## src/rtl/control_sequencer.sv

```systemverilog
// control_sequencer: hardwired fetch/decode/execute micro-sequencer with timer trap for the FPG8 single-bus datapath
module control_sequencer #(
  parameter logic [2:0] PC_SEL   = 3'd7,
  parameter logic [2:0] LINK_SEL = 3'd6,
  parameter logic [2:0] ALU_ADD  = 3'd0,
  parameter logic [2:0] ALU_SUB  = 3'd1,
  parameter logic [2:0] ALU_AND  = 3'd2,
  parameter logic [2:0] ALU_OR   = 3'd3,
  parameter logic [2:0] ALU_INC  = 3'd4
) (
  input  logic       one_shot_clock,
  input  logic       reset,
  input  logic       dbg_hold,
  input  logic [3:0] opcode,
  input  logic       psw_z,
  input  logic       psw_n,
  input  logic       timeout,
  output logic       GPR_in,
  output logic       GPR_out,
  output logic       IR_in,
  output logic       MAR_in,
  output logic       MDR_in,
  output logic       MDR_out,
  output logic       PSW_in,
  output logic       PSW_out,
  output logic       RAM_enable_read,
  output logic       RAM_enable_write,
  output logic       timer_in,
  output logic       con_ROM_out,
  output logic       Y_in,
  output logic       Y_out,
  output logic       Y_offset_in,
  output logic       Y_shift_left,
  output logic       Y_shift_right,
  output logic       Z_in,
  output logic       Z_out,
  output logic [2:0] GPR_select,
  output logic [2:0] ALU_control,
  output logic       halted,
  output logic [3:0] step
);
  typedef enum logic [3:0] {F0, F1, F2, E0, E1, E2, T0, T1, T2, HALT} state_t;
  state_t state_q, state_d, boundary;
  logic arith, load, store, taken, set_timer;
  logic [2:0] alu_op;
  assign arith     = opcode <= 4'd3;
  assign load      = opcode == 4'd4;
  assign store     = opcode == 4'd5;
  assign set_timer = opcode == 4'd9;
  assign taken     = opcode == 4'd6 || (opcode == 4'd7 && psw_z) || (opcode == 4'd8 && psw_n);
  assign alu_op    = opcode[1:0] == 2'd0 ? ALU_ADD : opcode[1:0] == 2'd1 ? ALU_SUB :
                     opcode[1:0] == 2'd2 ? ALU_AND : ALU_OR;
  // timeout only matters when an instruction finishes and the next fetch would begin
  assign boundary  = timeout ? T0 : F0;
  assign PSW_in        = 1'b0;
  assign PSW_out       = 1'b0;
  assign Y_offset_in   = 1'b0;
  assign Y_shift_left  = 1'b0;
  assign Y_shift_right = 1'b0;
  assign halted        = state_q == HALT;
  assign step          = state_q;
  always_ff @(posedge one_shot_clock) begin
    if (reset) state_q <= F0;
    else state_q <= state_d;
  end
  always_comb begin
    state_d          = state_q;
    GPR_in           = 1'b0;
    GPR_out          = 1'b0;
    IR_in            = 1'b0;
    MAR_in           = 1'b0;
    MDR_in           = 1'b0;
    MDR_out          = 1'b0;
    RAM_enable_read  = 1'b0;
    RAM_enable_write = 1'b0;
    timer_in         = 1'b0;
    con_ROM_out      = 1'b0;
    Y_in             = 1'b0;
    Y_out            = 1'b0;
    Z_in             = 1'b0;
    Z_out            = 1'b0;
    GPR_select       = 3'd0;
    ALU_control      = ALU_ADD;
    if (!dbg_hold) begin
      case (state_q)
        F0: state_d = F1;
        F1: state_d = F2;
        F2: state_d = E0;
        E0: state_d = opcode == 4'd15 ? HALT : (arith || load || store || taken) ? E1 : boundary;
        E1: state_d = (arith || load || store) ? E2 : boundary;
        E2: state_d = boundary;
        T0: state_d = T1;
        T1: state_d = T2;
        T2: state_d = F0;
        default: state_d = state_q;
      endcase
    end
    if (!dbg_hold && !reset) begin
      case (state_q)
        F0: begin
          GPR_out     = 1'b1;
          GPR_select  = PC_SEL;
          MAR_in      = 1'b1;
          ALU_control = ALU_INC;
          Z_in        = 1'b1;
        end
        F1: begin
          RAM_enable_read = 1'b1;
          Z_out           = 1'b1;
          GPR_in          = 1'b1;
          GPR_select      = PC_SEL;
        end
        F2: begin
          MDR_out = 1'b1;
          IR_in   = 1'b1;
        end
        E0: begin
          GPR_out    = arith || load || store || taken || set_timer;
          GPR_select = GPR_out ? 3'd2 : 3'd0;
          Y_in       = arith || taken;
          MAR_in     = load || store;
          timer_in   = set_timer;
        end
        E1: begin
          if (arith) begin
            GPR_out     = 1'b1;
            GPR_select  = 3'd3;
            ALU_control = alu_op;
            Z_in        = 1'b1;
          end else if (load) begin
            RAM_enable_read = 1'b1;
          end else if (store) begin
            GPR_out    = 1'b1;
            GPR_select = 3'd3;
            MDR_in     = 1'b1;
          end else begin
            Y_out      = 1'b1;
            GPR_in     = 1'b1;
            GPR_select = PC_SEL;
          end
        end
        E2: begin
          Z_out            = arith;
          MDR_out          = load;
          GPR_in           = arith || load;
          RAM_enable_write = store;
        end
        T0: begin
          GPR_out    = 1'b1;
          GPR_select = PC_SEL;
          Y_in       = 1'b1;
        end
        T1: begin
          Y_out      = 1'b1;
          GPR_in     = 1'b1;
          GPR_select = LINK_SEL;
        end
        T2: begin
          con_ROM_out = 1'b1;
          GPR_in      = 1'b1;
          GPR_select  = PC_SEL;
          timer_in    = 1'b1;
        end
        default: ;
      endcase
    end
  end
endmodule
```

## config.mk

```make
export PLATFORM = ihp-sg13g2
export DESIGN_NAME = control_sequencer
export DESIGN_NICKNAME = d
export VERILOG_FILES = /design/src/rtl/control_sequencer.sv
export SDC_FILE = /design/constraint.sdc
export NUM_CORES = 1
export LEC_CHECK = 0
export ABC_AREA = 0
export BUFFER_PORTS_ARGS = -buffer_cell sg13g2_buf_2
export CORE_AREA = 20 20 116 90
export CTS_BUF_LIST = sg13g2_buf_8
export CTS_CLUSTER_SIZE = 6
export DETAILED_ROUTE_END_ITERATION = 8
export DIE_AREA = 0 0 136 110
export PLACE_DENSITY = 0.47
export SYNTH_ARGS = -nofsm -noshare
export SYNTH_HDL_FRONTEND = slang
export SYNTH_SLANG_ARGS = --single-unit
```

## constraint.sdc

```tcl
create_clock -name one_shot_clock -period 1.73 [get_ports one_shot_clock]
set_clock_uncertainty 0.05 [all_clocks]
set_input_delay 0.346 -clock one_shot_clock [delete_from_list [all_inputs] [get_ports one_shot_clock]]
set_output_delay 0.346 -clock one_shot_clock [all_outputs]
set_load 0.02 [all_outputs]
```

==> results of run 1 <==
==> synthesized netlist by cell type, drive strengths merged <==
master,count,area share
a21o,4,0.033
a21oi,11,0.064
a221oi,5,0.047
a22oi,4,0.028
and2,5,0.029
and3,2,0.016
buf,15,0.12
dfrbpq,4,0.13
inv,7,0.025
mux2,1,0.012
nand2,8,0.037
nand2b,7,0.041
nand3,6,0.035
nand3b,2,0.016
nand4,3,0.021
nor2,19,0.089
nor2b,7,0.043
nor3,5,0.029
nor4,5,0.042
o21ai,15,0.088
or2,4,0.023
or3,2,0.016
or4,1,0.0093
tiehi,1,0.0047
tielo,1,0.0047
==> power groups by stage <==
stage          sequential [mW]  clock, mW  combinational, mW
3_5_place_dp             0.146          0              0.181
2_1_floorplan            0.147          0              0.127
6_report                 0.145      0.161              0.182
5_1_grt                  0.147      0.169              0.203
4_1_cts                  0.145      0.163              0.182
3_3_place_gp             0.146          0              0.180
==> placed cells by master, fill, tap and decap left out, drive strengths merged, types with 5 or more instances in the layout <==
cell	n
a221oi	5
nor3	5
a21oi	11
o21ai	15
nor4	5
nor2b	7
tielo	5
buf	55
nand2b	7
nand2	8
inv	7
nand3	6
nor2	19
and2	5
==> final cells by class <==
type                    instances  area, sq um
inverters                       7         38.1
multi-input cells             116         1120
flip-flops and latches          4          196
tie cells                       9         65.3
repair buffers                 52          441
fillers                       448         4210
clock buffers                   3         70.8
==> logic make-up after synthesis <==
kind of cell           synth area share
AND/OR/NAND/NOR                   0.449
flip-flops                        0.126
AO/OA/AOI/OAI                     0.259
other                           0.00935
multiplexers                     0.0117
buffers and inverters             0.145
==> critical path, delay by kind of cell (launching register included) <==
kind            cells  cell delay, ns
compound gates      1            0.11
buf+inv             3            0.38
simple gates        2            0.26
flops               1            0.26
==> metal layers <==
| layer | global-route usage | routed length, microns | up-vias |
|---|---|---|---|
| Metal5 | 0 | 0 | - |
| Metal4 | 0 | 83 | 0 |
| Metal3 | 0.0737 | 2210 | 24 |
| Metal2 | 0.109 | 2450 | 530 |
| Metal1 | - | - | 592 |
==> worst max path at each step <==
stage | from | to | slack, ns | cells past startpoint
floorplan | dbg_hold | MAR_in | 0.23 | 4
global placement | dbg_hold | Z_out | 0.26 | 6
detailed placement | dbg_hold | ALU_control[0] | 0.23 | 6
CTS | step[1] | timer_in | 0.20 | 5
global route | step[1] | Y_in | 0.09 | 6
finish | step[1] | MDR_out | 0.21 | 6
==> flow_summary.yaml, run 1 <==
critical_path:
  cp_max_fo: 8
  required_ns: 1.33
  crit_arrival_ns: 1.12
  ff2ff_setup_slack_ns: 0.59
  critical_path.reg2reg.startpoint: "step[2]"
  critical-path-max-stage-delay_ns: 0.26
  worst_r2r_endpoint: "step[1]"
  r2r.worst_path.cells: 5
  critical_path_startpoint_category: "register"
  cpMaxStageDelayCell: "dfrbpq_1"
  worst-setup-path-type: "reg -> out"
  crit_path_cell_trace: "buf_1 -> inv_1 -> nor2_1 -> a22oi_1 -> nor3_1 -> buf_2"
  end_kind: "output pin"
die:
  well_tap_count: 0
  boundaryPins: 40
  die-area_sq_mm: 0.0150
  rows: 17
  floorplan.die.width_microns: 136
  initial_util: 0.253
  placeableCoreArea_sq_mm: 0.00614
  die_height_microns: 110
final_layout:
  final_design_area_no_fill_sq_mm: 0.00193
  num_antenna_cells: 0
  area_growth_pct: 24.2
  flip_flop_count_of_the_largest_register_after_layout: 4
  post_route_cells_drive_above_1_share: 0.209
  layoutNonFillerInstCount: 191
  design.final.nets: 203
  fin_util: 0.314
sta:
  rsz0062_at_grt: "false"
  finalHoldViolCount: 0
  drv_fanout: 0
  timing.fmax_mhz: 658
  finalHoldWorstSlack_ns: 0.355
  final.period_utilization: 0.878
  finalSetupTns_ns: 0
  relSlewSlack: 0.895
  timing.final.setup_violations: 0
  timing_max_transition_violations_final: 0
  max_slew.worst_pin.slew_ns: 0.264
  finalWorstSetupSlack_ns: 0.211
  final.min_clock_period_ns: 1.52
synth:
  ys_ff_latch: 4
  syn_area_sq_mm: 0.00155
  synthesis.area_per_instance_sq_um: 10.8
  synth-seq-area-share: 0.126
  synth.lib_cells_used.distinct: 30
  number_of_synthesis_warnings: 1
  synthesis.instances: 144
cts:
  cts.repair.resized: 0
  tritoncts: "built"
  clk-insertion-delay-late_ns: 0.12
  cts_hold_buffers: 0
  clkSlewWorstSetupHoldPaths_ns: 0.02
  root_buffer_cell: "buf_8"
  cts_setup_buffers: 0
  clock_tree.htree_level_count: 1
  cts-buffers-inserted: 3
  numClockSinks: 4
  clock_path_buffers: 2
route:
  detail_route.iter0.violations: 69
  avgRoutedWirePerCell_microns: 24.9
  detail_route.wirelength_microns: 4750
  dr_total_vias: 1146
  drt_drc_violations_left: 0
  viasPerCell: 6.00
  detail_route.first_pass.iterations: 4
  drtAntennaViolNets: 0
pwr:
  total_power_mw: 0.488
  netSwitchingFraction: 0.321
  clockPowerShare: 0.329
  power.ir.vdd_worst_mv: 1.15
  switching_pwr_mw: 0.156
  power.share.sequential: 0.297
  combPwrFrac: 0.373
  pwr_density_cell_mw_per_mm2: 253
  p_int_mw: 0.331
  cellLeakagePower_nw: 266
min_path:
  min_delay_worst_endpoint: "step[3]"
  min-delay-path-class: "in -> reg"
  min-delay-start: "reset"
  whs_path_depth: 2
outcome:
  status: "complete, no violations"
global_route:
  grt_util_all_layers: 0.0448
  grt_pass1_vias: 1161
  grt_pass1_wl_microns: 7520
  grt_antenna_before_repair: 0
  global_route.overflow_total: 0
  grt_max_degree: 9
placed_design:
  place_congestion: 0.501
  preCtsSetupSlack_ns: 0.231
  place_inst: 188
  numPortBuffers: 34
  place_area_sq_mm: 0.00186
  hpwl_microns: 4020
job:
  drv_cap: 0
Note: power is estimated with default switching activity, not from simulation.
==> run 2, diff against run 1 <==
==> config.mk (replaced) <==
export PLATFORM = ihp-sg13g2
export DESIGN_NAME = control_sequencer
export DESIGN_NICKNAME = d
export VERILOG_FILES = /design/src/rtl/control_sequencer.sv
export SDC_FILE = /design/constraint.sdc
export NUM_CORES = 1
export LEC_CHECK = 0
export ABC_AREA = 1
export BUFFER_PORTS_ARGS = -buffer_cell sg13g2_buf_2
export CORE_AREA = 20 20 92 95
export CTS_BUF_LIST = sg13g2_buf_8
export CTS_CLUSTER_SIZE = 6
export DETAILED_ROUTE_END_ITERATION = 8
export DIE_AREA = 0 0 112 115
export PLACE_DENSITY = 0.49
export SYNTH_ARGS = -nofsm -noshare
export SYNTH_HDL_FRONTEND = slang
export SYNTH_SLANG_ARGS = --single-unit
==> run 2 against run 1 <==
Compared with the run above: design area down 14%; combinational power down 21%; fmax down 2.8%; highest routed layer unchanged; non-clock buffer count down 13; clock-buffer cell count unchanged; largest cell class unchanged; hold slack worse by 0.0017 ns; critical endpoint is now GPR_select[2]; global-route usage down 0.56 points; sequential power about the same; first-iteration DRC count down 48%; synthesized cell count down 4.2%.
==> flow_summary.yaml, run 2 <==
placed_design:
  place_inst: 178
  preCtsSetupSlack_ns: 0.164
  hpwl_microns: 3190
  numPortBuffers: 34
  place_congestion: 0.554
global_route:
  grt_pass1_wl_microns: 5580
  grt_antenna_before_repair: 0
  grt_util_all_layers: 0.0392
  grt_pass1_vias: 946
  grt_max_degree: 9
  global_route.overflow_total: 0
synth:
  synthesis.instances: 138
  ys_dominant_reg_cell: "dfrbpq_1"
  syn_area_sq_mm: 0.00124
  ys_top_cells_by_area: "nor2_1 18%, dfrbpq_1 16%, nand2_1 16%, inv_1 11%, nand3_1 9.5%"
  synthXorXnorAreaFrac: 0
  synth.lib_cells_used.distinct: 21
  synth_top_area_share: 0.176
  synth.most_common_cell: "nor2_1"
  muxShareOfSynthArea: 0
  synthesis.area_per_instance_sq_um: 8.98
  number_of_synthesis_warnings: 1
  post-synth-top-area-cell: "nor2_1"
  synth-seq-area-share: 0.158
  synth_compound_gate_area_share: 0.110
  yosys.area_share.simple: 0.572
  ys_ff_latch: 4
  main_combinational_cell_family_by_area_after_synthesis: "simple AND/OR/NAND/NOR gates"
  synth.top_cells.by_count: "30 x nor2_1, 27 x nand2_1, 24 x inv_1"
min_path:
  min_delay_worst_endpoint: "step[0]"
  whs_path_depth: 2
  min-delay-start: "step[0]"
  min-delay-path-class: "reg -> reg"
die:
  rows: 19
  die_height_microns: 115
  well_tap_count: 0
  initial_util: 0.241
  placeableCoreArea_sq_mm: 0.00514
  boundaryPins: 40
  floorplan.die.width_microns: 112
  die-area_sq_mm: 0.0129
sta:
  final.period_utilization: 0.903
  finalSetupTns_ns: 0
  finalHoldViolCount: 0
  finalWorstSetupSlack_ns: 0.167
  relSlewSlack: 0.914
  timing_max_transition_violations_final: 0
  final.min_clock_period_ns: 1.56
  timing.fmax_mhz: 640
  rsz0062_at_grt: "false"
  timing.final.setup_violations: 0
  max_slew.worst_pin.slew_ns: 0.216
  drv_fanout: 0
cts:
  cts_hold_buffers: 0
  cts-buffers-inserted: 3
  clock_tree.htree_level_count: 1
  numClockSinks: 4
  clock_path_buffers: 2
  clkSlewWorstSetupHoldPaths_ns: 0.02
  root_buffer_cell: "buf_8"
  clk-insertion-delay-late_ns: 0.12
  cts_setup_buffers: 0
  cts.repair.resized: 0
  tritoncts: "built"
outcome:
  status: "complete, no violations"
critical_path:
  ff2ff_setup_slack_ns: 0.63
  r2r.worst_path.cells: 8
  critical_path_startpoint_category: "register"
  worst_r2r_endpoint: "step[2]"
  required_ns: 1.33
  critical_path.reg2reg.startpoint: "step[2]"
  cp_max_fo: 7
  worst-setup-path-type: "reg -> out"
  crit_arrival_ns: 1.17
  end_kind: "output pin"
pwr:
  cellLeakagePower_nw: 216
  power.ir.vdd_worst_mv: 0.881
  pwr_density_cell_mw_per_mm2: 271
final_layout:
  layout_commonest_cell: "buf_2"
  area_growth_pct: 34.0
  num_antenna_cells: 0
  post_route_cells_drive_above_1_share: 0.232
  layoutNonFillerInstCount: 181
  flip_flop_count_of_the_largest_register_after_layout: 4
  final_cell_mix: "34 x buf_2, 30 x nor2_1, 27 x nand2_1, 24 x inv_1, 13 x nand3_1"
  design.final.nets: 193
route:
  drt_drc_violations_left: 0
  avgRoutedWirePerCell_microns: 19.9
  detail_route.iter0.violations: 36
  wl_metal3_microns: 1700
  dr_total_vias: 902
  detail_route.first_pass.iterations: 4
  dr_wl_metal4_microns: 12
  detail_route.wirelength_microns: 3600
  drtAntennaViolNets: 0
  viasPerCell: 4.98
  wl_metal2_microns: 1890
job:
  drv_cap: 0
## run 2: cell count changes after synthesis, sizes merged, moves of 5 or more
| cell | delta |
|---|---|
| nand2 | +19 |
| inv | +18 |
| nor2 | +13 |
| o21ai | -12 |
| buf | -9 |
| nand3 | +7 |
| a221oi | -5 |
| and2 | -5 |
## run 2: how the worst max path moves through the flow
| stage | startpoint | end | slack (ns) | cells after the start |
|---|---|---|---|---|
| after floorplan | dbg_hold | RAM_enable_write | 0.31 | 4 |
| after global placement | reset | timer_in | 0.18 | 7 |
| after detailed placement | reset | GPR_in | 0.16 | 8 |
| after CTS | step[2] | GPR_select[2] | 0.16 | 8 |
| after global routing | step[2] | GPR_select[2] | 0.01 | 8 |
| final | step[2] | GPR_select[2] | 0.17 | 8 |
## run 2: area by class of cell
type | instances | area, sq um
Timing Repair Buffer | 39 | 345
Fill cell | 394 | 3480
Multi-Input combinational cell | 101 | 846
Tie cell | 9 | 65.3
Sequential cell | 4 | 196
Inverter | 25 | 138
Clock buffer | 3 | 70.8
## run 2: power breakdown
part           internal [mW]  switching (mW)
combinational         0.0500          0.0941
sequential             0.136         0.00884
clock                  0.127          0.0336
total                  0.313           0.137
## run 2: stage by stage
stage,utilization,power [mW],hold slack (ns),cell area [sq um]
floorplan,-,0.239,0.349,1290
global placement,0.309,0.290,0.344,1590
detailed placement,0.309,0.291,0.342,1590
CTS,0.323,0.453,0.353,1660
global route,0.323,0.476,0.375,1660
finish,0.323,0.450,0.354,1660
## run 2: worst max-delay path, cell delays in order, from the launching register on
cell,delay (ns)
dfrbpq_1,0.23
inv_1,0.10
nor2_1,0.11
nand2_1,0.12
inv_2,0.10
a21o_1,0.12
nand2_1,0.09
o21ai_1,0.06
buf_2,0.12
## run 2: cells by family after synthesis
group                  Yosys count
other                            2
flip-flops                       4
buffers and inverters           31
AND/OR/NAND/NOR                 87
AO/OA/AOI/OAI                   14
## run 2: per-layer routing
| metal | GRT usage | up-vias | share of wire |
|---|---|---|---|
| Metal3 | 0.0685 | 4 | 0.47 |
| Metal1 | - | 507 | - |
| Metal4 | 0 | 0 | 0.0033 |
| Metal5 | 0 | - | 0 |
| Metal2 | 0.0914 | 391 | 0.52 |
